==> config.mk <==
export PLATFORM = ihp-sg13g2
export DESIGN_NAME = ni_rx_depacketizer_flat
export DESIGN_NICKNAME = d
export VERILOG_FILES = /design/src/rtl/ni_rx_depacketizer_if.sv /design/src/rtl/ni_rx_depacketizer.sv /design/src/flat_wrapper.sv
export SDC_FILE = /design/constraint.sdc
export NUM_CORES = 1
export LEC_CHECK = 0
export ABC_AREA = 1
export BUFFER_PORTS_ARGS = -buffer_cell sg13g2_buf_4
export CAP_MARGIN = 20
export CORE_MARGIN = 25
export CORE_UTILIZATION = 55
export DETAILED_ROUTE_END_ITERATION = 8
export PLACE_DENSITY_LB_ADDON = 0.12
export SLEW_MARGIN = 0
export SYNTH_ARGS = -nofsm -noshare
export SYNTH_HDL_FRONTEND = slang
export SYNTH_SLANG_ARGS = --single-unit
==> constraint.sdc <==
create_clock -name clk -period 1.8 [get_ports clk]
set_input_delay 0.36 -clock clk [delete_from_list [all_inputs] [get_ports clk]]
set_output_delay 0.36 -clock clk [all_outputs]
set_load 0.05 [all_outputs]
==> src/rtl/ni_rx_depacketizer_if.sv <==
// Flit ingress and payload egress signals of the NI receive depacketizer.
interface ni_rx_depacketizer_if;
   logic [33:0] flit_in;
   logic        flit_valid;
   logic        flit_ready;
   logic [31:0] NI_out;
   logic [3:0]  NI_out_src;
   logic        NI_out_last;
   logic        NI_out_valid;
   logic        NI_out_ready;
   logic        pkt_err;
   logic [7:0]  drop_cnt;

   // valid/ready: a transfer happens on every rising edge where both are high;
   // a source keeps its payload stable while valid is high and ready is low.
   modport master (
      output flit_in, flit_valid, NI_out_ready,
      input  flit_ready, NI_out, NI_out_src, NI_out_last, NI_out_valid, pkt_err, drop_cnt
   );
   modport slave (
      input  flit_in, flit_valid, NI_out_ready,
      output flit_ready, NI_out, NI_out_src, NI_out_last, NI_out_valid, pkt_err, drop_cnt
   );
endinterface

==> src/rtl/ni_rx_depacketizer.sv <==
// NI receive side: validates head flits, reassembles payload words into a small
// output FIFO and drops misrouted or malformed packets.
module ni_rx_depacketizer #(
   parameter logic [3:0] NODE_ID    = 4'd0,
   parameter int         FIFO_DEPTH = 4,
   parameter int         MAX_LEN    = 8
) (
   input  logic                 clk,
   input  logic                 rst,
   ni_rx_depacketizer_if.slave  bus,
   output logic [1:0]           o_dbg_state
);
   localparam int         AW     = $clog2(FIFO_DEPTH);
   localparam logic [1:0] T_HT   = 2'b11;
   localparam logic [1:0] T_TAIL = 2'b10;

   typedef enum logic [1:0] {S_IDLE = 2'd0, S_PAYLOAD = 2'd1, S_DROP = 2'd2} state_t;

   state_t      r_state, w_state_nxt;
   logic [7:0]  r_cnt, w_cnt_nxt, r_len, w_len_nxt, w_cnt_inc;
   logic [3:0]  r_src, w_src_nxt;
   logic        r_pkt_err, w_err;
   logic [7:0]  r_drop_cnt;
   logic        w_drop_inc, w_decode;
   logic        w_push, w_push_last;
   logic [31:0] w_push_data;
   logic [36:0] r_mem [FIFO_DEPTH];
   logic [AW:0] r_wp, r_rp;
   logic        w_full, w_empty, w_pop, w_accept, w_head_ok;
   logic [1:0]  w_type;
   logic [31:0] w_data;

   assign w_type    = bus.flit_in[33:32];
   assign w_data    = bus.flit_in[31:0];
   assign w_head_ok = (w_data[31:28] == NODE_ID) && (w_data[7:0] != 8'd0) &&
                      (w_data[7:0] <= 8'(MAX_LEN));
   assign w_empty   = (r_wp == r_rp);
   assign w_full    = (r_wp[AW] != r_rp[AW]) && (r_wp[AW-1:0] == r_rp[AW-1:0]);
   assign w_pop     = !w_empty && bus.NI_out_ready;
   assign w_accept  = bus.flit_valid && bus.flit_ready;
   assign w_cnt_inc = r_cnt + 8'd1;

   assign bus.flit_ready = (r_state == S_PAYLOAD) ? !w_full : 1'b1;
   assign o_dbg_state    = r_state;

   always_comb begin
      w_state_nxt = r_state;
      w_cnt_nxt   = r_cnt;
      w_len_nxt   = r_len;
      w_src_nxt   = r_src;
      w_err       = 1'b0;
      w_drop_inc  = 1'b0;
      w_decode    = 1'b0;
      w_push      = 1'b0;
      w_push_last = 1'b0;
      w_push_data = 32'h0;
      if (w_accept) begin
         case (r_state)
            S_IDLE: begin
               if (w_type[0]) w_decode = 1'b1;
               else           w_err    = 1'b1;
            end
            S_PAYLOAD: begin
               if (w_type[0]) begin
                  // A head interrupting a packet closes it with a zero word.
                  w_push      = 1'b1;
                  w_push_last = 1'b1;
                  w_err       = 1'b1;
                  w_decode    = 1'b1;
               end else begin
                  w_push      = 1'b1;
                  w_push_data = w_data;
                  w_cnt_nxt   = w_cnt_inc;
                  if (w_type == T_TAIL) begin
                     w_push_last = 1'b1;
                     w_err       = (w_cnt_inc != r_len);
                     w_state_nxt = S_IDLE;
                  end else if (w_cnt_inc == r_len) begin
                     w_push_last = 1'b1;
                     w_err       = 1'b1;
                     w_state_nxt = S_DROP;
                  end
               end
            end
            S_DROP: begin
               if (w_type[1]) w_state_nxt = S_IDLE;
            end
            default: w_state_nxt = S_IDLE;
         endcase
         if (w_decode) begin
            if (w_type == T_HT) begin
               w_drop_inc  = 1'b1;
               w_state_nxt = S_IDLE;
            end else if (w_head_ok) begin
               w_src_nxt   = w_data[27:24];
               w_len_nxt   = w_data[7:0];
               w_cnt_nxt   = 8'd0;
               w_state_nxt = S_PAYLOAD;
            end else begin
               w_drop_inc  = 1'b1;
               w_state_nxt = S_DROP;
            end
         end
      end
   end

   always_ff @(posedge clk or negedge rst) begin
      if (!rst) begin
         r_state    <= S_IDLE;
         r_cnt      <= 8'd0;
         r_len      <= 8'd0;
         r_src      <= 4'd0;
         r_pkt_err  <= 1'b0;
         r_drop_cnt <= 8'd0;
      end else begin
         r_state   <= w_state_nxt;
         r_cnt     <= w_cnt_nxt;
         r_len     <= w_len_nxt;
         r_src     <= w_src_nxt;
         r_pkt_err <= w_err;
         if (w_drop_inc && (r_drop_cnt != 8'hFF)) r_drop_cnt <= r_drop_cnt + 8'd1;
      end
   end

   // Push is gated by full only; a same-cycle pop never frees a slot early.
   always_ff @(posedge clk or negedge rst) begin
      if (!rst) begin
         r_wp <= '0;
         r_rp <= '0;
         for (int i = 0; i < FIFO_DEPTH; i++) r_mem[i] <= '0;
      end else begin
         if (w_push && !w_full) begin
            r_mem[r_wp[AW-1:0]] <= {w_push_last, r_src, w_push_data};
            r_wp                <= r_wp + {{AW{1'b0}}, 1'b1};
         end
         if (w_pop) r_rp <= r_rp + {{AW{1'b0}}, 1'b1};
      end
   end

   assign {bus.NI_out_last, bus.NI_out_src, bus.NI_out} = r_mem[r_rp[AW-1:0]];
   assign bus.NI_out_valid = !w_empty;
   assign bus.pkt_err      = r_pkt_err;
   assign bus.drop_cnt     = r_drop_cnt;
endmodule

==> src/flat_wrapper.sv <==
// flat-port wrapper written by rule: the top's interface ports become plain ports
module ni_rx_depacketizer_flat 
#(
   parameter logic [3:0] NODE_ID    = 4'd0,
   parameter int         FIFO_DEPTH = 4,
   parameter int         MAX_LEN    = 8
)
  (clk, rst, o_dbg_state, bus_flit_in, bus_flit_valid, bus_NI_out_ready, bus_flit_ready, bus_NI_out, bus_NI_out_src, bus_NI_out_last, bus_NI_out_valid, bus_pkt_err, bus_drop_cnt);
  ni_rx_depacketizer_if bus_i ();
  input  logic clk;
  input  logic rst;
  output logic [1:0] o_dbg_state;
  input wire logic [$bits(bus_i.flit_in)-1:0] bus_flit_in;
  input wire logic [$bits(bus_i.flit_valid)-1:0] bus_flit_valid;
  input wire logic [$bits(bus_i.NI_out_ready)-1:0] bus_NI_out_ready;
  output wire logic [$bits(bus_i.flit_ready)-1:0] bus_flit_ready;
  output wire logic [$bits(bus_i.NI_out)-1:0] bus_NI_out;
  output wire logic [$bits(bus_i.NI_out_src)-1:0] bus_NI_out_src;
  output wire logic [$bits(bus_i.NI_out_last)-1:0] bus_NI_out_last;
  output wire logic [$bits(bus_i.NI_out_valid)-1:0] bus_NI_out_valid;
  output wire logic [$bits(bus_i.pkt_err)-1:0] bus_pkt_err;
  output wire logic [$bits(bus_i.drop_cnt)-1:0] bus_drop_cnt;
  assign bus_i.flit_in = bus_flit_in;
  assign bus_i.flit_valid = bus_flit_valid;
  assign bus_i.NI_out_ready = bus_NI_out_ready;
  assign bus_flit_ready = bus_i.flit_ready;
  assign bus_NI_out = bus_i.NI_out;
  assign bus_NI_out_src = bus_i.NI_out_src;
  assign bus_NI_out_last = bus_i.NI_out_last;
  assign bus_NI_out_valid = bus_i.NI_out_valid;
  assign bus_pkt_err = bus_i.pkt_err;
  assign bus_drop_cnt = bus_i.drop_cnt;
  ni_rx_depacketizer #(.NODE_ID(NODE_ID), .FIFO_DEPTH(FIFO_DEPTH), .MAX_LEN(MAX_LEN)) u_core (.clk(clk), .rst(rst), .bus(bus_i), .o_dbg_state(o_dbg_state));
endmodule
==> results of run 1 <==
-- metal layers --
layer	GRT usage	part of all wire	vias to the layer above
Metal5	0	0	-
Metal4	0	0.027	0
Metal3	0.139	0.46	121
Metal2	0.208	0.52	3169
Metal1	-	-	3468
-- cells by family after synthesis --
family                    count (synthesis)
buffers and inverters                   132
xor gates and xnor gates                 18
muxes                                    96
AOI/OAI and AO/OA                       188
and+or+nand+nor                         249
DFF                                     185
-- metrics by stage --
step | util | instances
floorplan | - | 868
global route | 0.676 | 1077
detailed placement | 0.616 | 1017
CTS | 0.672 | 1073
global placement | 0.616 | 1017
finish | 0.676 | 1077
-- registers in the layout (all words and copies together), names as in the netlist --
name / cells
u_core.bus.drop_cnt: 8
u_core.bus.pkt_err: 1
u_core.o_dbg_state: 2
u_core.r_cnt: 8
u_core.r_len: 8
u_core.r_mem: 148
u_core.r_rp: 3
u_core.r_src: 4
u_core.r_wp: 3
-- cells in the mapped netlist --
| cell type | n | area share |
|---|---|---|
| a21o_1 | 2 | 0.0016 |
| buf_8 | 8 | 0.012 |
| nor3_2 | 3 | 0.0030 |
| nand4_1 | 3 | 0.0020 |
| nor3_1 | 8 | 0.0045 |
| nand2b_1 | 3 | 0.0017 |
| xnor2_1 | 15 | 0.013 |
| buf_1 | 20 | 0.0090 |
| nor2b_2 | 1 | 0.00079 |
| a221oi_1 | 1 | 0.00090 |
| a22oi_1 | 38 | 0.025 |
| inv_4 | 1 | 0.00067 |
| inv_1 | 78 | 0.026 |
| a21oi_1 | 75 | 0.042 |
| nand3_1 | 16 | 0.0090 |
| nor2_1 | 71 | 0.032 |
| and2_1 | 2 | 0.0011 |
| inv_2 | 2 | 0.00090 |
| nand2_2 | 6 | 0.0040 |
| dfrbpq_1 | 185 | 0.56 |
| nand2_1 | 101 | 0.045 |
| buf_4 | 13 | 0.012 |
| buf_16 | 7 | 0.020 |
| nor2b_1 | 27 | 0.015 |
| buf_2 | 3 | 0.0017 |
| nor4_1 | 2 | 0.0013 |
| xor2_1 | 3 | 0.0027 |
| o21ai_1 | 72 | 0.040 |
| nor2_2 | 6 | 0.0040 |
| mux2_1 | 96 | 0.11 |
-- tightest hold or removal path, stage by stage --
cell,delay [ns]
buf_4,0.06
nand2_1,0.04
o21ai_1,0.04
-- final cells by class --
type | count | area [um^2]
clock buffer | 49 | 1500
clock inverter | 7 | 38.1
fill | 1299 | 9200
inverter | 81 | 457
multi-input combinational | 551 | 5800
sequential | 185 | 9070
timing repair buffer | 204 | 2360
-- report_power, final --
| group | total, mW | switching [mW] | internal, mW |
|---|---|---|---|
| Combinational | 2.87 | 1.85 | 1.03 |
| Clock | 3.95 | 1.30 | 2.65 |
| Sequential | 5.67 | 0.0878 | 5.59 |
-- worst paths after layout --
path	to	slack, ns
hold / removal	u_core.r_src[1]	0.16
setup / recovery	bus_NI_out[0]	0.08
max in group asynchronous	u_core.r_mem[0]	1.04
min in group asynchronous	u_core.r_mem[20]	0.37
hold reg to reg	u_core.r_len[5]	0.28
setup reg to reg	u_core.r_mem[38]	0.16
-- repair_timing --
action	CTS	global route
endpoints found under the setup margin	37	35
pin swaps	0	1
setup buffers	0	4
gates resized for setup	14	17
==> flow_summary.toml, run 1 <==
[place]
placed_area_um2 = 17500
finalWeightedCongestion = 0.527
pre_cts_slack_ns = 0.00600
hpwl_mm = 23.4
io_buffers = 87

[die]
taps = 0
fp-row-count = 44
dieArea_um2 = 49100
core_area_um2 = 28400
start_util = 0.569
fp.dieH_um = 221
dieWidth_um = 221
boundaryPins = 88

[critical_path]
regToRegStartpoint = "u_core.r_rp[1]"
cp-start-kind = "flop"
crit_buf_inv = 4
max_stage_delay_ns = 0.22
path_depth = 7
crit_fanout = 7
worstSetupPathType = "flop to output pin"
required_ns = 1.44
arrival_ns = 1.36
rr_worst_depth = 13
cp-end-kind = "output pin"
setup.worst_path.start = "u_core.r_rp[1]"
worstPathCellList = "inv_1, nor2_2, buf_8, buf_2, a22oi_1, nand2_1, buf_4"
cpMaxStageDelayCell = "dfrbpq_2"
critPathTopFamily = "buffers and inverters"

[timing]
drv_slew = 0
worst_clock_skew_ns = 0.00506
holdWs_ns = 0.161
maxSlewHeadroom = 0.893
setup_ws_ns = 0.0752
setup_viol = 0
fin_crit_sh = 0.958
rsz0062_at_grt = "false"
tightest_slew_ns = 0.268
fmax_mhz = 580
timing.final.crit_period_ns = 1.72
fin_tns_setup_ns = 0
drv_fanout = 1
hold_viol_final = 0

[detailed_routing]
wl_metal4_um = 833
metal2_length_mm = 16.0
viasPerCell = 6.27
antenna_left = 0
vias = 6758
post_drt_wl_per_cell_um = 28.7
drc = 0
wl_metal3_mm = 14.1
drt-initial-drc-count = 374
wirelength_mm = 30.9
first_pass_iters = 4

[grt]
track_usage = 0.0849
first_global_vias = 7148
grt_max_degree = 17
antenna_found_initial = 0
grt_pass1_wl_mm = 48.1
grt.overflow.total = 0

[clocking]
cts_sinks = 185
cts_root_buf = "buf_8"
clk-insertion-delay-late_ns = 0.38
holdBufCountCts = 0
clkSlewWorstSetupHoldPaths_ns = 0.03
cts_tree = "built"
cts.htree.levels = 5
clock_path_buffers = 3
cts_made_buffers = 49

[cells_and_area]
diodes = 0
final_common_cell = "dfrbpq_1"
area_growth_pct = 18.9
final_cell_mix = "dfrbpq_1, nand2_1, buf_4, mux2_1, inv_1"
fin_nets = 1110
fin_area_um2 = 19200
final_layout_size_suffix_gt1_frac = 0.188

[synthesis]
synth_warnings = 1
synth_cells = 868
synth_compound_area_frac = 0.110
synthesis.area_um2 = 16200
synth_comb_area_leader = "simple AND/OR/NAND/NOR gates"
ys_types = 30
postSynthAreaPerCell_um2 = 18.6
synth_nets = 906
yosys.area_share.simple = 0.124
synthXorXnorAreaFrac = 0.0162
synth-seq-area-share = 0.560
ys_seq_elements = 185
synthMuxAreaShare = 0.108

[run_status]
status = "finished, violations left"
violations = "max-fanout violations"

[flow_run]
drv_cap = 0

[min_path]
min_path_cells = 3
hp-class = "primary input to flop"
hold_start = "bus_flit_in[25]"

[power_and_ir_drop]
power_leakage_nw = 727
power-per-cell-area_nw_per_um2 = 650
power_mw = 12.5
irDropWorstVdd_uv = 7980
Power figures use the tool's default switching activity.
==> run 2: changes to the inputs <==
ABC_AREA = default   (was 1)
==> flow_summary.toml, run 2 <==
[critical_path]
cp-end-kind = "output pin"
required_ns = 1.44
crit_fanout = 8
cp-start-kind = "flop"
arrival_ns = 1.33
worstSetupPathType = "flop to output pin"

[timing]
fin_tns_setup_ns = 0
maxSlewHeadroom = 0.891
worst_clock_skew_ns = 0.00833
rsz0062_at_grt = "false"
drv_slew = 0
drv_fanout = 1
timing.final.crit_period_ns = 1.69
hold_viol_final = 0
fmax_mhz = 593
fin_crit_sh = 0.937
setup_viol = 0
tightest_slew_ns = 0.274

[clocking]
cts.htree.levels = 5
clkSlewWorstSetupHoldPaths_ns = 0.03
cts_root_buf = "buf_8"
cts_sinks = 185
clock_path_buffers = 3
clk-insertion-delay-late_ns = 0.38
holdBufCountCts = 0
cts_tree = "built"
cts_made_buffers = 49

[detailed_routing]
viasPerCell = 6.47
vias = 6129
drt-initial-drc-count = 317
wirelength_mm = 28.4
post_drt_wl_per_cell_um = 29.9
drc = 0
antenna_left = 0
first_pass_iters = 4

[grt]
grt_pass1_wl_mm = 44.5
grt.overflow.total = 0
track_usage = 0.0797
antenna_found_initial = 0
first_global_vias = 6543
grt_max_degree = 17

[place]
io_buffers = 87
hpwl_mm = 21.7
finalWeightedCongestion = 0.523
placed_area_um2 = 17000

[cells_and_area]
final_layout_size_suffix_gt1_frac = 0.184
area_growth_pct = 18.8
fin_area_um2 = 18600
final_common_cell = "dfrbpq_1"
utilization = 0.666
multi_input_area_um2 = 5740
fin_nets = 981
final_cell_mix = "dfrbpq_1, nand2_1, o21ai_1, buf_4, buf_1"
num-fill-cells = 1289
diodes = 0
register_area_um2 = 9060
top_register = "u_core.r_mem"
largest_register_ffs = 148

[die]
fp.dieH_um = 219
dieArea_um2 = 47900
taps = 0
core_area_um2 = 27900
boundaryPins = 88
start_util = 0.561
fp-row-count = 44
dieWidth_um = 219

[flow_run]
drv_cap = 0

[synthesis]
synth_cells = 746
postSynthAreaPerCell_um2 = 21.0
ys_types = 34
synth_warnings = 1
yosys-top-cells-count = "dfrbpq_1, nand2_1, o21ai_1"
synth_most_common_cell = "dfrbpq_1"
synthesis.area_um2 = 15700
ys_seq_elements = 185
synth-seq-area-share = 0.578
synth_nets = 784
ys.flop_type = "dfrbpq_1"
yosys.area.top_type_share = 0.578
synth_area_leader_cell = "dfrbpq_1"
ys_top_cells_by_area = "dfrbpq_1, mux4_1, nand2_1"

[run_status]
violations = "max-fanout violations"
status = "finished, violations left"

[power_and_ir_drop]
power_leakage_nw = 721
power-per-cell-area_nw_per_um2 = 624
power_mw = 11.6
irDropWorstVdd_uv = 23400

[min_path]
hp-class = "primary input to flop"
-- run 2: changes by cell type after synthesis, moves of 37 or more --
cell	delta
a22oi_1	-37
mux2_1	-71
a21oi_1	-73
mux4_1	+37
nor2_1	-59
inv_1	-71
nand2_1	+80
o21ai_1	+67
-- run 2: power breakdown --
group	switching [mW]	total (mW)	internal (mW)
clock	1.29	3.94	2.65
combinational	0.711	1.86	1.15
sequential	0.0859	5.82	5.74
-- run 2: layout make-up --
class / instances / share of cell area
Inverter: 7 / 0.00205
Sequential cell: 185 / 0.487
Timing Repair Buffer: 205 / 0.120
Clock buffer: 49 / 0.0808
Multi-Input combinational cell: 495 / 0.308
Clock inverter: 7 / 0.00205
-- run 2: final timing paths --
| kind | from | cells past startpoint | to | slack, ns |
|---|---|---|---|---|
| min in group asynchronous | rst | 2 | u_core.bus.drop_cnt[0] | 0.35 |
| min reg2reg | u_core.r_mem[23] | 2 | u_core.r_mem[23] | 0.28 |
| max | u_core.r_rp[0] | 4 | bus_NI_out[7] | 0.11 |
| min | bus_flit_in[25] | 2 | u_core.r_src[1] | 0.18 |
| max in group asynchronous | rst | 4 | u_core.r_mem[17] | 0.95 |
| max reg2reg | u_core.r_wp[0] | 8 | u_core.r_mem[57] | 0.25 |
-- run 2: per-stage QoR --
step / setup WS [ns] / hold WS (ns) / instances
floorplan: 0.347 / 0.262 / 746
global placement: 0.167 / 0.270 / 890
detailed placement: 0.161 / 0.275 / 890
CTS: 0.00672 / 0.163 / 946
global route: 0.0184 / 0.162 / 948
finish: 0.113 / 0.185 / 948
-- run 2: logic make-up (layout without fill, tap and decap cells) --
family,Yosys count,in the layout,share of synthesized area
simple gates,255,255,0.132
flops,185,185,0.578
compound gates,146,146,0.0859
buf+inv,66,268,0.0559
mux,62,62,0.119
xor+xnor,32,32,0.0296
-- run 2: what timing repair did --
action	4_1_cts	5_1_grt
endpoints found under the setup margin	32	22
resized for setup	9	5
endpoints found under the hold margin	0	0
setup buffers	0	2
pin swaps	0	1
-- run 2: metal layers --
metal,wire (um),up-vias,global-route usage
Metal1,-,3169,-
Metal2,15500,2902,0.201
Metal3,12500,56,0.126
Metal4,283,2,0
Metal5,14,-,0
-- run 2: critical path, stage by stage, from the launching register on --
cell and delay [ns]:
dfrbpq_2 0.23, buf_1 0.13, buf_4 0.18, mux4_1 0.29, buf_4 0.12
==> run 3: changes to the inputs <==
REMOVE_ABC_BUFFERS = 1   (was default)
==> flow_summary.toml, run 3 (synthesis results as in run 2) <==
[die]
fp-row-count = 44
dieWidth_um = 219
start_util = 0.561
fp.dieH_um = 219
boundaryPins = 88
dieArea_um2 = 47900
taps = 0
core_area_um2 = 27900

[cells_and_area]
final_cell_mix = "dfrbpq_1, nand2_1, o21ai_1, buf_4, buf_1"
diodes = 0
stdcell_count = 944
register_area_um2 = 9060
area_growth_pct = 18.4
largest_register_ffs = 148
num-fill-cells = 1249
final_common_cell = "dfrbpq_1"
utilization = 0.664
final_layout_size_suffix_gt1_frac = 0.173
fin_nets = 977
top_register = "u_core.r_mem"
multi_input_area_um2 = 5740

[critical_path]
path_common_cell = "buf_4"
crit_fanout = 7
cpMaxStageDelayCell = "mux4_1"
worstSetupPathType = "flop to output pin"
setup.worst_path.start = "u_core.r_rp[0]"
required_ns = 1.44
cp-end-kind = "output pin"
regToRegStartpoint = "u_core.r_wp[0]"
max_stage_delay_ns = 0.28
r2r_slack_ns = 0.18
cp-start-kind = "flop"
arrival_ns = 1.37
worstPathCellList = "buf_4, buf_4, mux4_1, buf_4"
rr_worst_depth = 8
critical_path.endpoint = "bus_NI_out[6]"
r2r_end = "u_core.r_mem[144]"

[power_and_ir_drop]
power-per-cell-area_nw_per_um2 = 624
power_mw = 11.6
irDropWorstVdd_uv = 7700
power_leakage_nw = 730

[detailed_routing]
wirelength_mm = 28.6
first_pass_iters = 4
post_drt_wl_per_cell_um = 30.3
antenna_left = 0
viasPerCell = 6.52
drt-initial-drc-count = 329
vias = 6156
drc = 0

[timing]
worst_clock_skew_ns = 0.0161
rsz0062_at_grt = "false"
setup_viol = 0
maxSlewHeadroom = 0.873
drv_fanout = 1
fmax_mhz = 578
hold_viol_final = 0
setup_ws_ns = 0.0699
timing.final.crit_period_ns = 1.73
fin_crit_sh = 0.961
drv_slew = 0
tightest_slew_ns = 0.319

[grt]
track_usage = 0.0796
grt_pass1_wl_mm = 44.4
first_global_vias = 6458
grt.overflow.total = 0
grt_max_degree = 17
antenna_found_initial = 0

[place]
io_buffers = 87
finalWeightedCongestion = 0.523
pre_cts_slack_ns = 0.159
placedCellCount = 885
hpwl_mm = 21.7

[clocking]
clkSlewWorstSetupHoldPaths_ns = 0.03
cts_sinks = 185
clk-insertion-delay-late_ns = 0.38
clock_path_buffers = 3
cts_made_buffers = 49
cts.htree.levels = 5
cts_tree = "built"
cts_root_buf = "buf_8"

[run_status]
violations = "max-fanout violations"
status = "finished, violations left"

[min_path]
hp-class = "primary input to flop"

[flow_run]
drv_cap = 0
-- run 3: cell count changes in the layout (fill, tap and decap cells not counted), sizes merged --
cell / change
buf: -4
-- run 3: metrics by stage --
| stage | setup TNS, ns | hold slack [ns] | instance area (um^2) |
|---|---|---|---|
| 6_report | 0 | 0.184 | 18600 |
| 5_1_grt | 0 | 0.145 | 18600 |
| 4_1_cts | -0.00117 | 0.162 | 18500 |
| 3_5_place_dp | 0 | 0.275 | 17000 |
| 3_3_place_gp | 0 | 0.271 | 17000 |
| 2_1_floorplan | -289.42 | 0.262 | 14800 |
-- run 3: routing by layer --
| metal | wire (um) | vias to the layer above | track usage | part of all wire |
|---|---|---|---|---|
| Metal2 | 15900 | 2914 | 0.206 | 0.56 |
| Metal4 | 548 | 0 | 0 | 0.019 |
| Metal3 | 12100 | 87 | 0.122 | 0.43 |
| Metal1 | - | 3155 | - | - |
| Metal5 | 0 | - | 0 | 0 |
-- run 3: worst max-delay path, delay by kind of cell (launching register included) --
family	cells	cell delay, ns
flip-flops	1	0.24
buffers and inverters	3	0.48
multiplexers	1	0.28
-- run 3: worst min path at each step --
stage | from | endpoint | depth (start not counted)
after floorplan | u_core.r_mem[100] | u_core.r_mem[100] | 2
after global placement | u_core.r_mem[63] | u_core.r_mem[63] | 2
after detailed placement | u_core.r_len[5] | u_core.r_len[5] | 1
after CTS | bus_flit_in[26] | u_core.r_src[2] | 2
after global routing | bus_flit_in[26] | u_core.r_src[2] | 2
final | bus_flit_in[26] | u_core.r_src[2] | 2
-- run 3: layout make-up --
cell class              count  share of cell area
multi-input cells         495               0.309
clock buffers              49              0.0810
clock inverters             7             0.00205
repair buffers            201               0.118
flip-flops and latches    185               0.488
inverters                   7             0.00205
-- run 3: where the power goes --
group | switching (mW) | internal, mW
registers | 0.0806 | 5.73
clock network | 1.26 | 2.65
logic | 0.722 | 1.14
-- run 3: what timing repair did --
item	in CTS	in global routing
setup endpoints to repair	27	25
resized for setup	9	2
setup buffers	0	3
pin swaps	0	1
hold endpoints to repair	0	0
hold buffers	0	0
